### src/rtl/w_bus_if.sv
// w_bus_if: W-bus arbiter signal bundle.
//   master: drives src_en/src_data/rr_mode/hold_en/clr_err and observes the bus outputs.
//   slave : the arbiter side; consumes the source requests and drives w_bus, grant and the contention flags.
interface w_bus_if #(
  parameter int WIDTH = 8,
  parameter int SOURCES = 5,
  parameter int CNT_W = 8
);
  logic [SOURCES-1:0]       src_en;
  logic [SOURCES*WIDTH-1:0] src_data;
  logic                     rr_mode;
  logic                     hold_en;
  logic                     clr_err;
  logic [WIDTH-1:0]         w_bus;
  logic                     bus_valid;
  logic [SOURCES-1:0]       grant;
  logic                     contention;
  logic                     contention_sticky;
  logic [CNT_W-1:0]         contention_cnt;
  modport master (
    output src_en, src_data, rr_mode, hold_en, clr_err,
    input  w_bus, bus_valid, grant, contention, contention_sticky, contention_cnt
  );
  modport slave (
    input  src_en, src_data, rr_mode, hold_en, clr_err,
    output w_bus, bus_valid, grant, contention, contention_sticky, contention_cnt
  );
endinterface

### src/rtl/w_bus_ctrl.sv
// w_bus_ctrl: registered W-bus arbiter (fixed priority or round robin) with bus-holder and contention counting.
//   clock, reset_n : rising-edge clock, asynchronous active-low reset.
//   bus (slave)    : per-source enables/data and mode controls in; registered w_bus, one-hot grant,
//                    bus_valid and contention pulse/sticky/saturating counter out.
module w_bus_ctrl #(
  parameter int WIDTH = 8,
  parameter int SOURCES = 5,
  parameter logic [SOURCES-1:0] EN_POL = SOURCES'(5'b11001),
  parameter int CNT_W = 8
) (
  input logic   clock,
  input logic   reset_n,
  w_bus_if.slave bus
);
  localparam int IDX_W = $clog2(SOURCES);
  logic [SOURCES-1:0] req;
  logic               any_req;
  logic               multi_req;
  logic [IDX_W-1:0]   rr_ptr;
  logic [IDX_W-1:0]   fp_idx;
  logic [IDX_W-1:0]   rr_idx;
  logic [IDX_W-1:0]   win;
  logic [WIDTH-1:0]   sel_data;
  // rr_ptr + k never reaches 2*SOURCES, so one conditional subtract is a full modulo
  function automatic logic [IDX_W-1:0] wrap(input int v);
    return IDX_W'(v >= SOURCES ? v - SOURCES : v);
  endfunction
  assign req       = ~(bus.src_en ^ EN_POL);
  assign any_req   = |req;
  // clearing the lowest set bit leaves something only if two or more were set
  assign multi_req = |(req & (req - SOURCES'(1)));
  assign win       = bus.rr_mode ? rr_idx : fp_idx;
  // descending loops so the last hit (lowest index / nearest to rr_ptr+1) wins
  always_comb begin
    fp_idx = '0;
    rr_idx = '0;
    for (int i = SOURCES - 1; i >= 0; i--)
      if (req[i]) fp_idx = IDX_W'(i);
    for (int k = SOURCES; k >= 1; k--)
      if (req[wrap(int'(rr_ptr) + k)]) rr_idx = wrap(int'(rr_ptr) + k);
  end
  always_comb begin
    sel_data = '0;
    for (int i = 0; i < SOURCES; i++)
      if (win == IDX_W'(i)) sel_data = bus.src_data[i*WIDTH +: WIDTH];
  end
  always_ff @(posedge clock or negedge reset_n) begin
    if (!reset_n) begin
      bus.w_bus             <= '0;
      bus.grant             <= '0;
      bus.bus_valid         <= 1'b0;
      bus.contention        <= 1'b0;
      bus.contention_sticky <= 1'b0;
      bus.contention_cnt    <= '0;
      rr_ptr                <= IDX_W'(SOURCES - 1);
    end else begin
      bus.w_bus             <= any_req ? sel_data : bus.hold_en ? bus.w_bus : '0;
      bus.grant             <= any_req ? SOURCES'(1) << win : '0;
      bus.bus_valid         <= any_req;
      bus.contention        <= multi_req;
      bus.contention_sticky <= bus.clr_err ? 1'b0 : bus.contention_sticky | multi_req;
      bus.contention_cnt    <= bus.clr_err ? '0 :
                               (multi_req && bus.contention_cnt != '1) ? bus.contention_cnt + CNT_W'(1) :
                               bus.contention_cnt;
      rr_ptr                <= any_req ? win : rr_ptr;
    end
  end
endmodule

### src/flat_wrapper.sv
// flat-port wrapper written by rule: the top's interface ports become plain ports
module w_bus_ctrl_flat 
#(
  parameter int WIDTH = 8,
  parameter int SOURCES = 5,
  parameter logic [SOURCES-1:0] EN_POL = SOURCES'(5'b11001),
  parameter int CNT_W = 8
)
  (clock, reset_n, bus_src_en, bus_src_data, bus_rr_mode, bus_hold_en, bus_clr_err, bus_w_bus, bus_bus_valid, bus_grant, bus_contention, bus_contention_sticky, bus_contention_cnt);
  w_bus_if #(.WIDTH(WIDTH), .SOURCES(SOURCES), .CNT_W(CNT_W)) bus_i ();
  input logic clock;
  input logic reset_n;
  input wire logic [$bits(bus_i.src_en)-1:0] bus_src_en;
  input wire logic [$bits(bus_i.src_data)-1:0] bus_src_data;
  input wire logic [$bits(bus_i.rr_mode)-1:0] bus_rr_mode;
  input wire logic [$bits(bus_i.hold_en)-1:0] bus_hold_en;
  input wire logic [$bits(bus_i.clr_err)-1:0] bus_clr_err;
  output wire logic [$bits(bus_i.w_bus)-1:0] bus_w_bus;
  output wire logic [$bits(bus_i.bus_valid)-1:0] bus_bus_valid;
  output wire logic [$bits(bus_i.grant)-1:0] bus_grant;
  output wire logic [$bits(bus_i.contention)-1:0] bus_contention;
  output wire logic [$bits(bus_i.contention_sticky)-1:0] bus_contention_sticky;
  output wire logic [$bits(bus_i.contention_cnt)-1:0] bus_contention_cnt;
  assign bus_i.src_en = bus_src_en;
  assign bus_i.src_data = bus_src_data;
  assign bus_i.rr_mode = bus_rr_mode;
  assign bus_i.hold_en = bus_hold_en;
  assign bus_i.clr_err = bus_clr_err;
  assign bus_w_bus = bus_i.w_bus;
  assign bus_bus_valid = bus_i.bus_valid;
  assign bus_grant = bus_i.grant;
  assign bus_contention = bus_i.contention;
  assign bus_contention_sticky = bus_i.contention_sticky;
  assign bus_contention_cnt = bus_i.contention_cnt;
  w_bus_ctrl #(.WIDTH(WIDTH), .SOURCES(SOURCES), .EN_POL(EN_POL), .CNT_W(CNT_W)) u_core (.clock(clock), .reset_n(reset_n), .bus(bus_i));
endmodule
### config.mk
export PLATFORM = asap7
export DESIGN_NAME = w_bus_ctrl_flat
export DESIGN_NICKNAME = d
export VERILOG_FILES = /design/src/rtl/w_bus_if.sv /design/src/rtl/w_bus_ctrl.sv /design/src/flat_wrapper.sv
export SDC_FILE = /design/constraint.sdc
export NUM_CORES = 1
export LEC_CHECK = 0
export ABC_AREA = 1
export BUFFER_PORTS_ARGS = -buffer_cell BUFx4_ASAP7_75t_R
export CORE_AREA = 0.5 0.5 9.4 9.6
export CORNER = BC
export CTS_BUF_LIST = BUFx8_ASAP7_75t_R
export CTS_CLUSTER_DIAMETER = 15
export DETAILED_ROUTE_END_ITERATION = 8
export DIE_AREA = 0 0 9.9 10.1
export PLACE_DENSITY = 0.73
export SKIP_CTS_REPAIR_TIMING = 1
export SLEW_MARGIN = 15
export SYNTH_ARGS = -nofsm -noshare
export SYNTH_HDL_FRONTEND = slang
export SYNTH_SLANG_ARGS = --single-unit
### constraint.sdc
# times in ps, capacitances in fF
create_clock -name clock -period 710 [get_ports clock]
set_input_delay 35.5 -clock clock [delete_from_list [all_inputs] [get_ports clock]]
set_output_delay 35.5 -clock clock [all_outputs]
set_load 1 [all_outputs]
; ---- Word level (Yosys, flattened, before mapping)
; Index checks and enable logic that the tools add are counted.
[word_totals]
elab_cells = 82
n_memories = 0
register_bits = 27
mem_bits_rw = 0
output_inout_bits = 24
in_bits = 50
romBits = 0
latch_bits = 0
[classes]
n_shift = 1
magnitude_cmp = 10
n_eq_ne = 6
addsub = 12
div_mod_pow = 0
reduce_logical = 5
multipliers = 0
mux = 37
bitwise = 4
[ops]
columns = op, count
row1 = 8-bit 2-to-1 mux, 9
row2 = 3-bit 2-to-1 mux, 16
row3 = 4-bit by 3-bit >= comparator with 1-bit output (second input constant), 5
row4 = 3-bit by 4-bit < comparator with 1-bit output (second input constant), 5
row5 = 1-bit binary-select mux with 3-bit select, 5
row6 = 3-bit subtractor (second input constant), 5
row7 = 5-bit OR reduction, 2
row8 = 3-bit by 2-bit adder with 4-bit output (second input constant), 2
row9 = 3-bit by 3-bit adder with 4-bit output (second input constant), 2
row10 = 8-bit by 1-bit adder with 8-bit output (second input constant), 1
row11 = 8-bit != test (second input constant), 1
row12 = 3-bit by 2-bit == test with 1-bit output (second input constant), 2
row13 = 1-bit 2-to-1 mux, 6
row14 = 5-bit bitwise AND, 1
row15 = 5-bit 2-to-1 mux, 1
row16 = 5-bit inverter, 1
row17 = 1-bit by 3-bit left shift with 5-bit output (first input constant), 1
row18 = 5-bit by 1-bit subtractor with 5-bit output (second input constant), 1
row19 = 3-bit by 1-bit adder with 4-bit output (second input constant), 1
row20 = 3-bit by 1-bit == test with 1-bit output (second input constant), 1
row21 = 3-bit == test (second input constant), 1
row22 = 3-bit zero test, 1
row23 = 3-bit inverter, 1
row24 = 2-bit by 1-bit != test with 1-bit output (second input constant), 1
row25 = 3 further kinds, 3

; ---- Longest topological paths before layout
; Gate-level depths: netlist (run 1).
[logic_depth]
word_depth = 18
mapped_depth = 18
ltp_nobuf = 16

; ---- Worst setup path before layout (run 1)
; OpenSTA, ideal clock, no wires.
[synth_path]
kind = reg2reg
from = register u_core.rr_ptr[0]
to = register u_core.bus.w_bus[0] (netlist name)
arrival_time_ps = 274.3
setup_time_ps = 15.0
n_path_buf = 1
setup_slack_ps = 420.7
stages_incl_launch_ff = 16
path_cell_list = DFFASRHQNx1 BUFx6f XOR2x2 NOR2x1 AO21x1 OR2x2 AOI21x1 INVx1 AO21x1 OAI21x1 INVx2 NOR2x2 NAND2x1 NAND2x1 OAI21x1 NAND2x1
[synth_via]
elab_chain_len = 18
[synth_lines]
columns = element, line_no
row1 = "start, declared", w_bus_ctrl.sv:19  ; logic [IDX_W-1:0] rr_ptr;
row2 = "start signal, assigned", w_bus_ctrl.sv:55  ; rr_ptr <= IDX_W'(SOURCES - 1);
row3 = "start signal, assigned", w_bus_ctrl.sv:65  ; rr_ptr <= any_req ? win : rr_ptr;
row4 = 3-bit by 3-bit adder with 4-bit output, w_bus_ctrl.sv:40  ; if (req[wrap(int'(rr_ptr) + k)]) rr_idx = wrap(int'(rr_ptr) + k);
row5 = 4-bit by 3-bit >= comparator with 1-bit output / 3-bit subtractor (equally long branches), w_bus_ctrl.sv:26  ; return IDX_W'(v >= SOURCES ? v - SOURCES : v);
row6 = 3-bit 2-to-1 mux, w_bus_ctrl.sv:26
row7 = 1-bit binary-select mux with 3-bit select, w_bus_ctrl.sv:40
row8 = 1-bit 2-to-1 mux (implied by the code), w_bus_ctrl.sv:40
row9 = 3-bit 2-to-1 mux (4 in series), w_bus_ctrl.sv:40
row10 = 3-bit 2-to-1 mux (*), w_bus_ctrl.sv:40
row11 = 3-bit 2-to-1 mux (*), w_bus_ctrl.sv:32  ; assign win = bus.rr_mode ? rr_idx : fp_idx;
row12 = 3-bit zero test, w_bus_ctrl.sv:45  ; if (win == IDX_W'(i)) sel_data = bus.src_data[i*WIDTH +: WIDTH];
row13 = 8-bit 2-to-1 mux (4 in series), w_bus_ctrl.sv:45
row14 = 8-bit 2-to-1 mux (*), w_bus_ctrl.sv:45
row15 = 8-bit 2-to-1 mux (*), w_bus_ctrl.sv:57  ; bus.w_bus <= any_req ? sel_data : bus.hold_en ? bus.w_bus : '0;
; Every way passes the cells marked *; elsewhere a longest branch is shown, timed or not. The select of a mux whose other input is x is not followed.
; A chain may end at the register's enable or synchronous reset.

; ---- Final worst setup path (run 1)
[layout_path]
from = register u_core.rr_ptr[2]
to = register u_core.bus.w_bus[1] (netlist name)
[layout_via]
elab_chain_len = 18
[layout_lines]
columns = element, line_no
row1 = 3-bit by 3-bit adder with 4-bit output, w_bus_ctrl.sv:40
row2 = 4-bit by 3-bit >= comparator with 1-bit output / 3-bit subtractor (equally long branches), w_bus_ctrl.sv:26
row3 = 3-bit 2-to-1 mux, w_bus_ctrl.sv:26
row4 = 1-bit binary-select mux with 3-bit select, w_bus_ctrl.sv:40
row5 = 1-bit 2-to-1 mux (implied by the code), w_bus_ctrl.sv:40
row6 = 3-bit 2-to-1 mux (4 in series), w_bus_ctrl.sv:40
row7 = 3-bit 2-to-1 mux (*), w_bus_ctrl.sv:40
row8 = 3-bit 2-to-1 mux (*), w_bus_ctrl.sv:32
row9 = 3-bit zero test, w_bus_ctrl.sv:45
row10 = 8-bit 2-to-1 mux (4 in series), w_bus_ctrl.sv:45
row11 = 8-bit 2-to-1 mux (*), w_bus_ctrl.sv:45
row12 = 8-bit 2-to-1 mux (*), w_bus_ctrl.sv:57
; Marked as above.

==> results.md, run 1 <==
- Outcome: finished clean
- Slew Limit Fails: 0
- Sw Pwr: approximately 270 uW
- Syn avg cell area: ~0.12 sq um
- Starting DRC count in detailed routing: 41
- Setup Skew: around 1.7 ps
- Setup violators final: 0
- Sequential element share of the synthesized area: 0.2791
- Die Ht: ~10 microns
- Filler cell count: roughly 470
- Max incr delay on CP: between 80 and 90 ps
- Antenna Diode Count: 0
- Crit path kind: flop to flop
- Depth of the worst register-to-register path: 14
- CTS max path bufs: 2
- Std cell rows: 33
- CTS tree: done
- CTS Sinks: 27
- Share of total power in the clock network: 0.079
- Skew-Pair Late Insertion Delay: 36 ps
- Share of post-route cells with drive strength above 1: 0.2973
- Switching Fraction: 0.5265
- Area Overhead vs Synth: 27.55%
- Worst Setup End Kind: flop
- Worst-Margin Slew: between 100 and 150 ps
- Crit path max fanout: 15
- Grt total ovfl: 0
- Final Hold Fails: 0
- Startpoint class of the critical path: flop
- Crit path DAT: 424 ps
- RSZ-0062 raised after global routing: false
- CP max-delay cell: DFFASRHQNx1
- Combinational share of power: 0.744
- # IOs: 74
- Leak: 0.02595 uW
- Peak supply drop: between 3000 and 4000 uV
- CTS buffer count: 3
- Max-slew headroom: 0.6400
- Router iterations before antenna repair: 4
- Reg-to-reg endpoint: u_core.bus.w_bus[1]
- Via count: 2898
- Largest net degree at the start of global routing: 28
- Cell count after synthesis: 315
- Clock Pin Slew Worst Setup and Hold Paths: 15 ps
- Cell area after synthesis: between 30 and 40 sq um
- Cell internal pwr: approximately 240 uW
- First-pass GRT wire length: 1243 microns
- Reg-to-reg slack, setup: roughly 320 ps
- Port bufs: 73
- HPWL Detailed: roughly 630 microns
- Die width: a little under 10 microns
- Placeable Area: between 70 and 80 sq um
- Starting Density: 0.4647
- Sequential share of power: 0.177
- Max cap viols: 0
- Detailed-route DRC error count: 0
- Vias per cell: slightly above 6
- Post-route ant nets: 0
- Final Critical Period: around 390 ps
- Worst flop-to-flop path startpoint: u_core.rr_ptr[2]
- Crit path top cell by count: NAND2x1
- Worst Path Required: 742 ps
- Hold Crit Class: input pin to async pin
- GPL Wtd Cong: around 0.54
- Final WL: 762 microns
- Wire per inst: 1.611 microns
- Number of global-route vias before repair: between 2000 and 3000
- Synth Warn #: 1
- #FFs+latches synth: 27
- Yosys cell types: 28
- Cell Chain, Critical Path: XOR2x2 -> NAND2x2 -> NOR2x1 -> AOI21x1 -> AND2x2 -> NAND2x1 -> NOR2x1 -> OAI21x1 -> AOI21x1 -> NOR2x2 -> NAND2x1 -> NAND2x1 -> OAI21x1 -> NAND2x1
- NumNets Final: around 460
- PwrDens: roughly 11000 nW/um^2
- Global-route usage over all layers: 0.09559
- Final period utilization: 0.5518
- Root buffer cell: BUFx8
- Htree depth: 1
- Peak Freq: ~2600 MHz
- Total power: slightly above 500 uW
- Setup TNS: 0 ps
- Die area: between 90 and 100 sq um
-- cell families after synthesis --
kind of cell | after synthesis | share of synthesized area
simple gates | 137 | 0.3539
buf+inv | 61 | 0.08907
other cells | 1 | 0.001193
compound gates | 85 | 0.2600
fa+ha+maj | 1 | 0.003579
flops | 27 | 0.2791
xor+xnor | 3 | 0.01312
-- power by group through the flow --
| stage | combinational, uW | clock (uW) | sequential (uW) |
|---|---|---|---|
| final | 376 | 40.0 | 89.1 |
| after global routing | 392 | 41.8 | 90.0 |
| after CTS | 376 | 40.5 | 89.0 |
| after detailed placement | 376 | 0 | 90.1 |
| after global placement | 373 | 0 | 90.2 |
| after floorplan | 335 | 0 | 79.8 |
-- sequential cells by signal (all words and copies together), names as in the netlist --
signal	count
u_core.bus.w_bus	8
u_core.bus.grant	5
u_core.bus.contention	1
u_core.bus.contention_cnt	8
u_core.bus.contention_sticky	1
u_core.bus.bus_valid	1
u_core.rr_ptr	3
-- worst max-delay path: cells and delay by family, from the launching register on --
kind	cells	cell delay (ps)
compound gates	4	90
xor+xnor	1	52
flops	1	84
simple gates	9	157
-- cell type report --
class / count / area, sq um / share of cell area
Multi-Input combinational cell: 226 / 23.12 / 0.4944
Sequential cell: 27 / 10.24 / 0.2188
Timing Repair Buffer: 73 / 7.450 / 0.1593
Inverter: 50 / 2.245 / 0.04801
Tap cell: 66 / 1.925 / 0.04115
Tie cell: 27 / 1.181 / 0.02525
Clock buffer: 3 / 0.5249 / 0.01122
Clock inverter: 1 / 0.08748 / 0.001870
-- per-layer routing --
layer,GRT usage,up-vias,routed length (microns)
M1,-,1157,-
M4,0.008537,45,59
M2,0.2194,1537,290
M5,0.03056,0,29
M7,0,-,0
M3,0.2045,159,383
M6,0,0,0
-- synthesized netlist by cell type, drive strengths merged --
cell / instances / area share
NAND2: 74 / 0.18
INV: 50 / 0.061
NOR2: 30 / 0.076
AOI21: 28 / 0.089
DFFASRHQN: 27 / 0.28
OAI21: 21 / 0.067
OA21: 19 / 0.053
AND3: 12 / 0.029
BUF: 11 / 0.028
AO21: 10 / 0.024
AND2: 8 / 0.019
NAND3: 8 / 0.035
AOI211: 3 / 0.014
OA211: 3 / 0.0095
NOR3: 2 / 0.0087
OR2: 2 / 0.0048
XOR2: 2 / 0.0087
AND5: 1 / 0.0032
AO22: 1 / 0.0036
MAJ: 1 / 0.0036
TIEHI: 1 / 0.0012
XNOR2: 1 / 0.0044
-- cell usage in the layout (no fill, tap or decap), drive strengths merged --
cell type / count
MAJ: 1
NOR2: 30
OA211: 3
AND5: 1
AOI211: 3
DFFASRHQN: 27
XNOR2: 1
OA21: 19
AO22: 1
NAND3: 8
AND3: 12
AND2: 8
BUF: 76
AOI21: 28
TIEHI: 27
OAI21: 21
NOR3: 2
AO21: 10
NAND2: 74
OR2: 2
XOR2: 2
INV: 51
-- worst max-delay path by stage --
stage	startpoint	end	slack [ps]	cells after the start
after floorplan	u_core.rr_ptr[0]	u_core.bus.w_bus[0]	421	15
after global placement	u_core.rr_ptr[2]	u_core.bus.w_bus[1]	326	14
after detailed placement	u_core.rr_ptr[2]	u_core.bus.w_bus[1]	321	14
after CTS	u_core.rr_ptr[2]	u_core.bus.w_bus[1]	319	14
after global routing	u_core.rr_ptr[2]	u_core.bus.w_bus[1]	305	14
final	u_core.rr_ptr[2]	u_core.bus.w_bus[1]	318	14
-- metrics by stage --
step                cell area, sq um    util  hold WS [ps]  setup WS, ps  std cells
floorplan                      37.81       -         9.708         420.7        341
finish                         46.77  0.5928         5.611         318.2        473
global route                   46.77  0.5928         6.515         304.8        473
detailed placement             46.16  0.5850         40.65         320.5        469
global placement               46.16  0.5850         39.00         326.0        469
CTS                            46.77  0.5928         7.981         319.2        473
(Power assumes the default switching activity.)
==> inputs of run 2 (changes only) <==
--- a/config.mk
+++ b/config.mk
@@ -13,7 +13,7 @@
 export CTS_CLUSTER_DIAMETER = 15
 export DETAILED_ROUTE_END_ITERATION = 8
 export DIE_AREA = 0 0 9.9 10.1
-export PLACE_DENSITY = 0.73
+export PLACE_DENSITY = 0.75
 export SKIP_CTS_REPAIR_TIMING = 1
 export SLEW_MARGIN = 15
 export SYNTH_ARGS = -nofsm -noshare
==> constraint.sdc (replaced) <==
# times in ps, capacitances in fF
create_clock -name clock -period 317 [get_ports clock]
set_input_delay 15.85 -clock clock [delete_from_list [all_inputs] [get_ports clock]]
set_output_delay 15.85 -clock clock [all_outputs]
set_load 1 [all_outputs]
==> results.md, run 2 (synthesis gave the netlist of run 1 again) <==
- Outcome: finished clean
- Starting Density: 0.4647 (unchanged)
- Die width: 9.900 microns (unchanged)
- Setup Skew: 1.266 ps (-0.4715 ps)
- Starting DRC count in detailed routing: 50 (+22%)
- Post-route ant nets: 0 (unchanged)
- Peak supply drop: 7709 uV (+130%)
- Via count: 3133 (+8.1%)
- Pre-CTS WS: 0.7991 ps (-319.7 ps)
- GPL Wtd Cong: 0.5616 (+3.9%)
- Root buffer cell: BUFx8
- CTS buffer count: 3 (unchanged)
- Skew-Pair Late Insertion Delay: 36 ps (about the same)
- Worst Path Required: 339 ps (-403 ps)
- Peak Freq: 3215 MHz (+26%)
- Area Overhead vs Synth: 35.70%
- Setup violators final: 0 (unchanged)
- Crit path max fanout: 9 (-6)
- NumNets Final: 487 (+6.3%)
- Die Ht: 10.10 microns (unchanged)
- Core Util, Final: 0.6306 (+0.03788)
- Startpoint class of the critical path: flop
- Global-route usage over all layers: 0.1005 (+0.004896)
- Largest net degree at the start of global routing: 28 (unchanged)
- Max-slew headroom: 0.7618 (+0.1218)
- Leak: 0.02863 uW (+10%)
- Setup ws final: 5.934 ps (-312.3 ps)
- CTS Sinks: 27 (unchanged)
- Antenna Diode Count: 0 (unchanged)
- HPWL Detailed: 639.5 microns (+1.6%)
- Worst Setup End Kind: flop
- Htree depth: 1 (unchanged)
- Vias per cell: 6.241 (+1.9%)
- Sequential share of power: 0.142 (-0.035)
- Max cap viols: 0 (unchanged)
- CTS max path bufs: 2 (unchanged)
- Worst-Margin Slew: 76.23 ps (-38.98 ps)
- Placeable Area: 78.91 sq um (unchanged)
- Leading cell types in the layout, fill and taps excluded: 73 x NAND2x1, 73 x BUFx4, 43 x INVx1
- Share of post-route cells with drive strength above 1: 0.3509 (+0.05362)
- Final WL: 822 microns (+7.9%)
- Final Hold Fails: 0 (unchanged)
- Die area: 99.99 sq um (unchanged)
- Clock Pin Slew Worst Setup and Hold Paths: 15 ps (about the same)
- Final period utilization: 0.9813 (+0.4295)
- Crit path DAT: 333 ps (-91 ps)
- Number of global-route vias before repair: 2893 (+2.6%)
- Port bufs: 73 (unchanged)
- Router iterations before antenna repair: 4 (unchanged)
- Combinational share of power: 0.789 (+0.045)
- Share of total power in the clock network: 0.070 (-0.009)
- CTS tree: done
- # IOs: 74 (unchanged)
- Wire per inst: 1.637 microns (+1.6%)
- Final Critical Period: 311.1 ps (-80.73 ps)
- First-pass GRT wire length: 1297 microns (+4.3%)
- Hold Crit Class: input pin to flop
- Std cell rows: 33 (unchanged)
- Sw Pwr: 640.0 uW (+140%)
- Crit path kind: flop to flop
- PwrDens: 25690 nW/um^2 (+140%)
- Cell internal pwr: 638.1 uW (+170%)
- Largest regs: u_core.bus.contention_cnt: 8 flops, u_core.bus.w_bus: 8 flops, u_core.bus.grant: 5 flops
- Switching Fraction: 0.5007 (-0.02582)
- Total power: 1278 uW (+150%)
- Grt total ovfl: 0 (unchanged)
- Detailed-route DRC error count: 0 (unchanged)
- Slew Limit Fails: 0 (unchanged)
run 2: stage by stage:
stage | instance area, sq um | hold WS, ps | cells | setup TNS [ps]
finish | 49.76 | 5.644 | 502 | 0
global route | 49.76 | 5.148 | 502 | -5.604
CTS | 47.44 | -11.88 | 480 | -11.34
detailed placement | 46.83 | 25.50 | 476 | 0
global placement | 46.83 | 25.69 | 476 | 0
floorplan | 37.81 | -9.942 | 341 | 0
run 2: final timing paths:
| check | start | end | slack [ps] | depth (start not counted) |
|---|---|---|---|---|
| worst max register to register | u_core.rr_ptr[1] | u_core.bus.w_bus[5] | 6 | 15 |
| max in group asynchronous | reset_n | u_core.bus.w_bus[0] | 271 | 4 |
| worst min-delay path | bus_clr_err | u_core.bus.contention_cnt[7] | 6 | 3 |
| worst min register to register | u_core.bus.contention_cnt[7] | u_core.bus.contention_cnt[7] | 39 | 1 |
| min in group asynchronous | reset_n | u_core.bus.w_bus[4] | 11 | 3 |
| worst max-delay path | u_core.rr_ptr[1] | u_core.bus.w_bus[5] | 6 | 15 |
run 2: critical path, stage by stage (launching register included):
cell	delay, ps
DFFASRHQNx1	62
NAND2x1	27
NOR2x1	21
NOR2x1	19
OAI21x1	16
AOI21x1	12
NOR3x1	13
OAI21x1	13
AOI21x1	11
OAI21x1	21
BUFx3	18
AND2x4	20
NAND2x1	9
NAND2x1	12
OAI21x1	8
NAND2x1	8
run 2: area by class of cell:
| type | count | area [sq um] |
|---|---|---|
| clock buffer | 3 | 0.5249 |
| clock inverter | 1 | 0.08748 |
| fill | 432 | 29.15 |
| inverter | 50 | 2.289 |
| multi-input combinational | 227 | 23.33 |
| sequential | 27 | 10.24 |
| tap | 66 | 1.925 |
| tie | 27 | 1.181 |
| timing repair buffer | 101 | 10.19 |
run 2: metal layers:
layer  up-vias  routed length (microns)  part of all wire  GRT usage
M5           0                       35             0.043    0.03142
M3         220                      411              0.50     0.2112
M2        1644                      301              0.37     0.2359
M6           0                        0                 0          0
M7           -                        0                 0          0
M1        1216                        -                 -          -
M4          53                       73             0.089   0.008943
run 2: power groups by stage:
stage	registers, uW	logic [uW]	clock network, uW
floorplan	179	749	0
global placement	190	871	0
detailed placement	189	879	0
CTS	187	881	90.7
global route	183	1050	93.7
finish	181	1010	89.1
==> inputs of run 3 (changes only) <==
--- a/config.mk
+++ b/config.mk
@@ -13,7 +13,7 @@
 export CTS_CLUSTER_DIAMETER = 15
 export DETAILED_ROUTE_END_ITERATION = 8
 export DIE_AREA = 0 0 9.9 10.1
-export PLACE_DENSITY = 0.75
+export PLACE_DENSITY = 0.79
 export SKIP_CTS_REPAIR_TIMING = 1
 export SLEW_MARGIN = 15
 export SYNTH_ARGS = -nofsm -noshare
==> results.md, run 3 (synthesis gave the netlist of run 1 again) <==
- Peak supply drop: 8802 uV (+14%)
- Leak: 0.02797 uW (-2.3%)
- Port bufs: 73 (unchanged)
- Worst Setup End Kind: flop
- CTS max path bufs: 2 (unchanged)
- Antenna Diode Count: 0 (unchanged)
- Crit path kind: flop to flop
- Router iterations before antenna repair: 4 (unchanged)
- Share of post-route cells with drive strength above 1: 0.3349 (-0.01603)
- Core Util, Final: 0.6227 (-0.007946)
- Hold Crit Class: input pin to async pin
- Leading cell types in the layout, fill and taps excluded: 73 x NAND2x1, 73 x BUFx4, 45 x INVx1
- WL M2: 287 microns (-4.7%)
- Starting Density: 0.4647 (unchanged)
- CTS Sinks: 27 (unchanged)
- First-pass GRT wire length: 1263 microns (-2.6%)
- Area Overhead vs Synth: 33.99%
- Root buffer cell: BUFx8
- HPWL Detailed: 639 microns (about the same)
- Crit path max fanout: 10 (+1)
- CTS tree: done
- Grt total ovfl: 0 (unchanged)
- Final WL: 817 microns (-0.61%)
- Skew-Pair Late Insertion Delay: 35 ps (about the same)
- CTS buffer count: 3 (unchanged)
- Final period utilization: 0.9792 (-0.002119)
- M4 WL: 70 microns (-4.1%)
- Global-route usage over all layers: 0.09937 (-0.001115)
- Wire per inst: 1.647 microns (+0.59%)
- Clock Pin Slew Worst Setup and Hold Paths: 15 ps (about the same)
- Finished layout cell area: 49.13 sq um (-1.3%)
- Starting DRC count in detailed routing: 37 (-26%)
- Vias per cell: 6.105 (-2.2%)
- WL M3: 430 microns (+4.6%)
- Final Critical Period: 310.4 ps (-0.6717 ps)
- Post-route ant nets: 0 (unchanged)
- Worst Path Required: 339 ps (about the same)
- Largest regs: u_core.bus.contention_cnt: 8 flops, u_core.bus.w_bus: 8 flops, u_core.bus.grant: 5 flops
- Reg-to-reg endpoint: u_core.bus.w_bus[3]
- Reg-to-reg slack, setup: 7 ps (about the same)
- Die Ht: 10.10 microns (unchanged)
- Max-slew headroom: 0.7775 (+0.01575)
- Worst flop-to-flop path startpoint: u_core.rr_ptr[0]
- NumNets Final: 481 (-1.2%)
- Slew Limit Fails: 0 (unchanged)
- Die area: 99.99 sq um (unchanged)
- Std cell rows: 33 (unchanged)
- Crit path DAT: 333 ps (about the same)
- Number of global-route vias before repair: 2808 (-2.9%)
- Max cap viols: 0 (unchanged)
- Startpoint class of the critical path: flop
- Largest net degree at the start of global routing: 28 (unchanged)
- Htree depth: 1 (unchanged)
- # IOs: 74 (unchanged)
- Placeable Area: 78.91 sq um (unchanged)
- Failing checks: hold timing
- DR top layer: M5
- Via count: 3028 (-3.4%)
- RSZ-0062 raised after global routing: true
- Die width: 9.900 microns (unchanged)
- Depth of the worst register-to-register path: 15 (unchanged)
- PwrDens: 25270 nW/um^2 (-1.6%)
- Outcome: finished, violations left
- Setup violators final: 0 (unchanged)
- Setup Skew: 1.165 ps (-0.1011 ps)
- GPL Wtd Cong: 0.5600 (-0.28%)
- Detailed-route DRC error count: 0 (unchanged)
- Final hold slack: -1.888 ps (-7.532 ps)
- Worst-Margin Slew: 71.19 ps (-5.039 ps)
- Placed cell area: 46.60 sq um (-0.50%)
- Peak Freq: 3222 MHz (+0.22%)
- Final Hold Fails: 2 (+2)
[run 3: changes by cell type in the layout (fill, tap and decap cells not counted)]
cell / before / now
NOR2x2: 4 / 5
XOR2x1: 0 / 1
INVx2: 7 / 5
INVx1: 43 / 45
BUFx6f: 6 / 2
BUFx2: 4 / 3
BUFx3: 18 / 15
[run 3: worst max path at each step]
stage | startpoint | endpoint | depth (start not counted)
2_1_floorplan | u_core.rr_ptr[0] | u_core.bus.w_bus[0] | 15
3_3_place_gp | u_core.rr_ptr[1] | u_core.bus.w_bus[2] | 15
3_5_place_dp | u_core.rr_ptr[1] | u_core.bus.w_bus[3] | 15
4_1_cts | u_core.rr_ptr[1] | u_core.bus.w_bus[3] | 15
5_1_grt | u_core.rr_ptr[0] | u_core.bus.w_bus[3] | 15
6_report | u_core.rr_ptr[0] | u_core.bus.w_bus[3] | 15
[run 3: per-stage QoR]
| stage | setup TNS (ps) | power (uW) | worst slack, ps | instances |
|---|---|---|---|---|
| after CTS | -11.52 | 1146 | -2.173 | 478 |
| after global routing | -5.466 | 1285 | -2.805 | 496 |
| after floorplan | 0 | 928.2 | 27.68 | 341 |
| after detailed placement | 0 | 1057 | 1.451 | 474 |
| after global placement | 0 | 1050 | 3.747 | 474 |
| final | 0 | 1242 | 6.605 | 496 |
[run 3: report_power, final]
part           total (uW)  switching (uW)  internal, uW
combinational         971             576           395
sequential            181            17.8           163
clock                89.4            44.2          45.2
[run 3: metal layers]
metal | vias to the layer above | global-route usage
M1 | 1205 | -
M2 | 1594 | 0.2189
M3 | 184 | 0.2198
M4 | 45 | 0.01057
M5 | 0 | 0.03056
M6 | 0 | 0
M7 | - | 0
[run 3: worst max-delay path, stage by stage, from the launching register on]
cell and delay, ps:
DFFASRHQNx1 63, INVx2 28, AOI21x1 33, NOR2x1 14, OAI21x1 15, AOI21x1 13, NOR3x1 12, OAI21x1 10
AOI21x1 10, OAI21x1 18, BUFx3 23, NOR2x2 15, AOI21x1 10, NAND2x1 12, OAI21x1 9, NAND2x1 8
[run 3: layout make-up]
| cell class | instances | area [sq um] |
|---|---|---|
| multi-input cells | 229 | 23.65 |
| fillers | 425 | 29.77 |
| clock buffers | 3 | 0.5249 |
| flip-flops and latches | 27 | 10.24 |
| repair buffers | 93 | 9.273 |
| inverters | 50 | 2.260 |
| clock inverters | 1 | 0.08748 |
| well taps | 66 | 1.925 |
| tie cells | 27 | 1.181 |
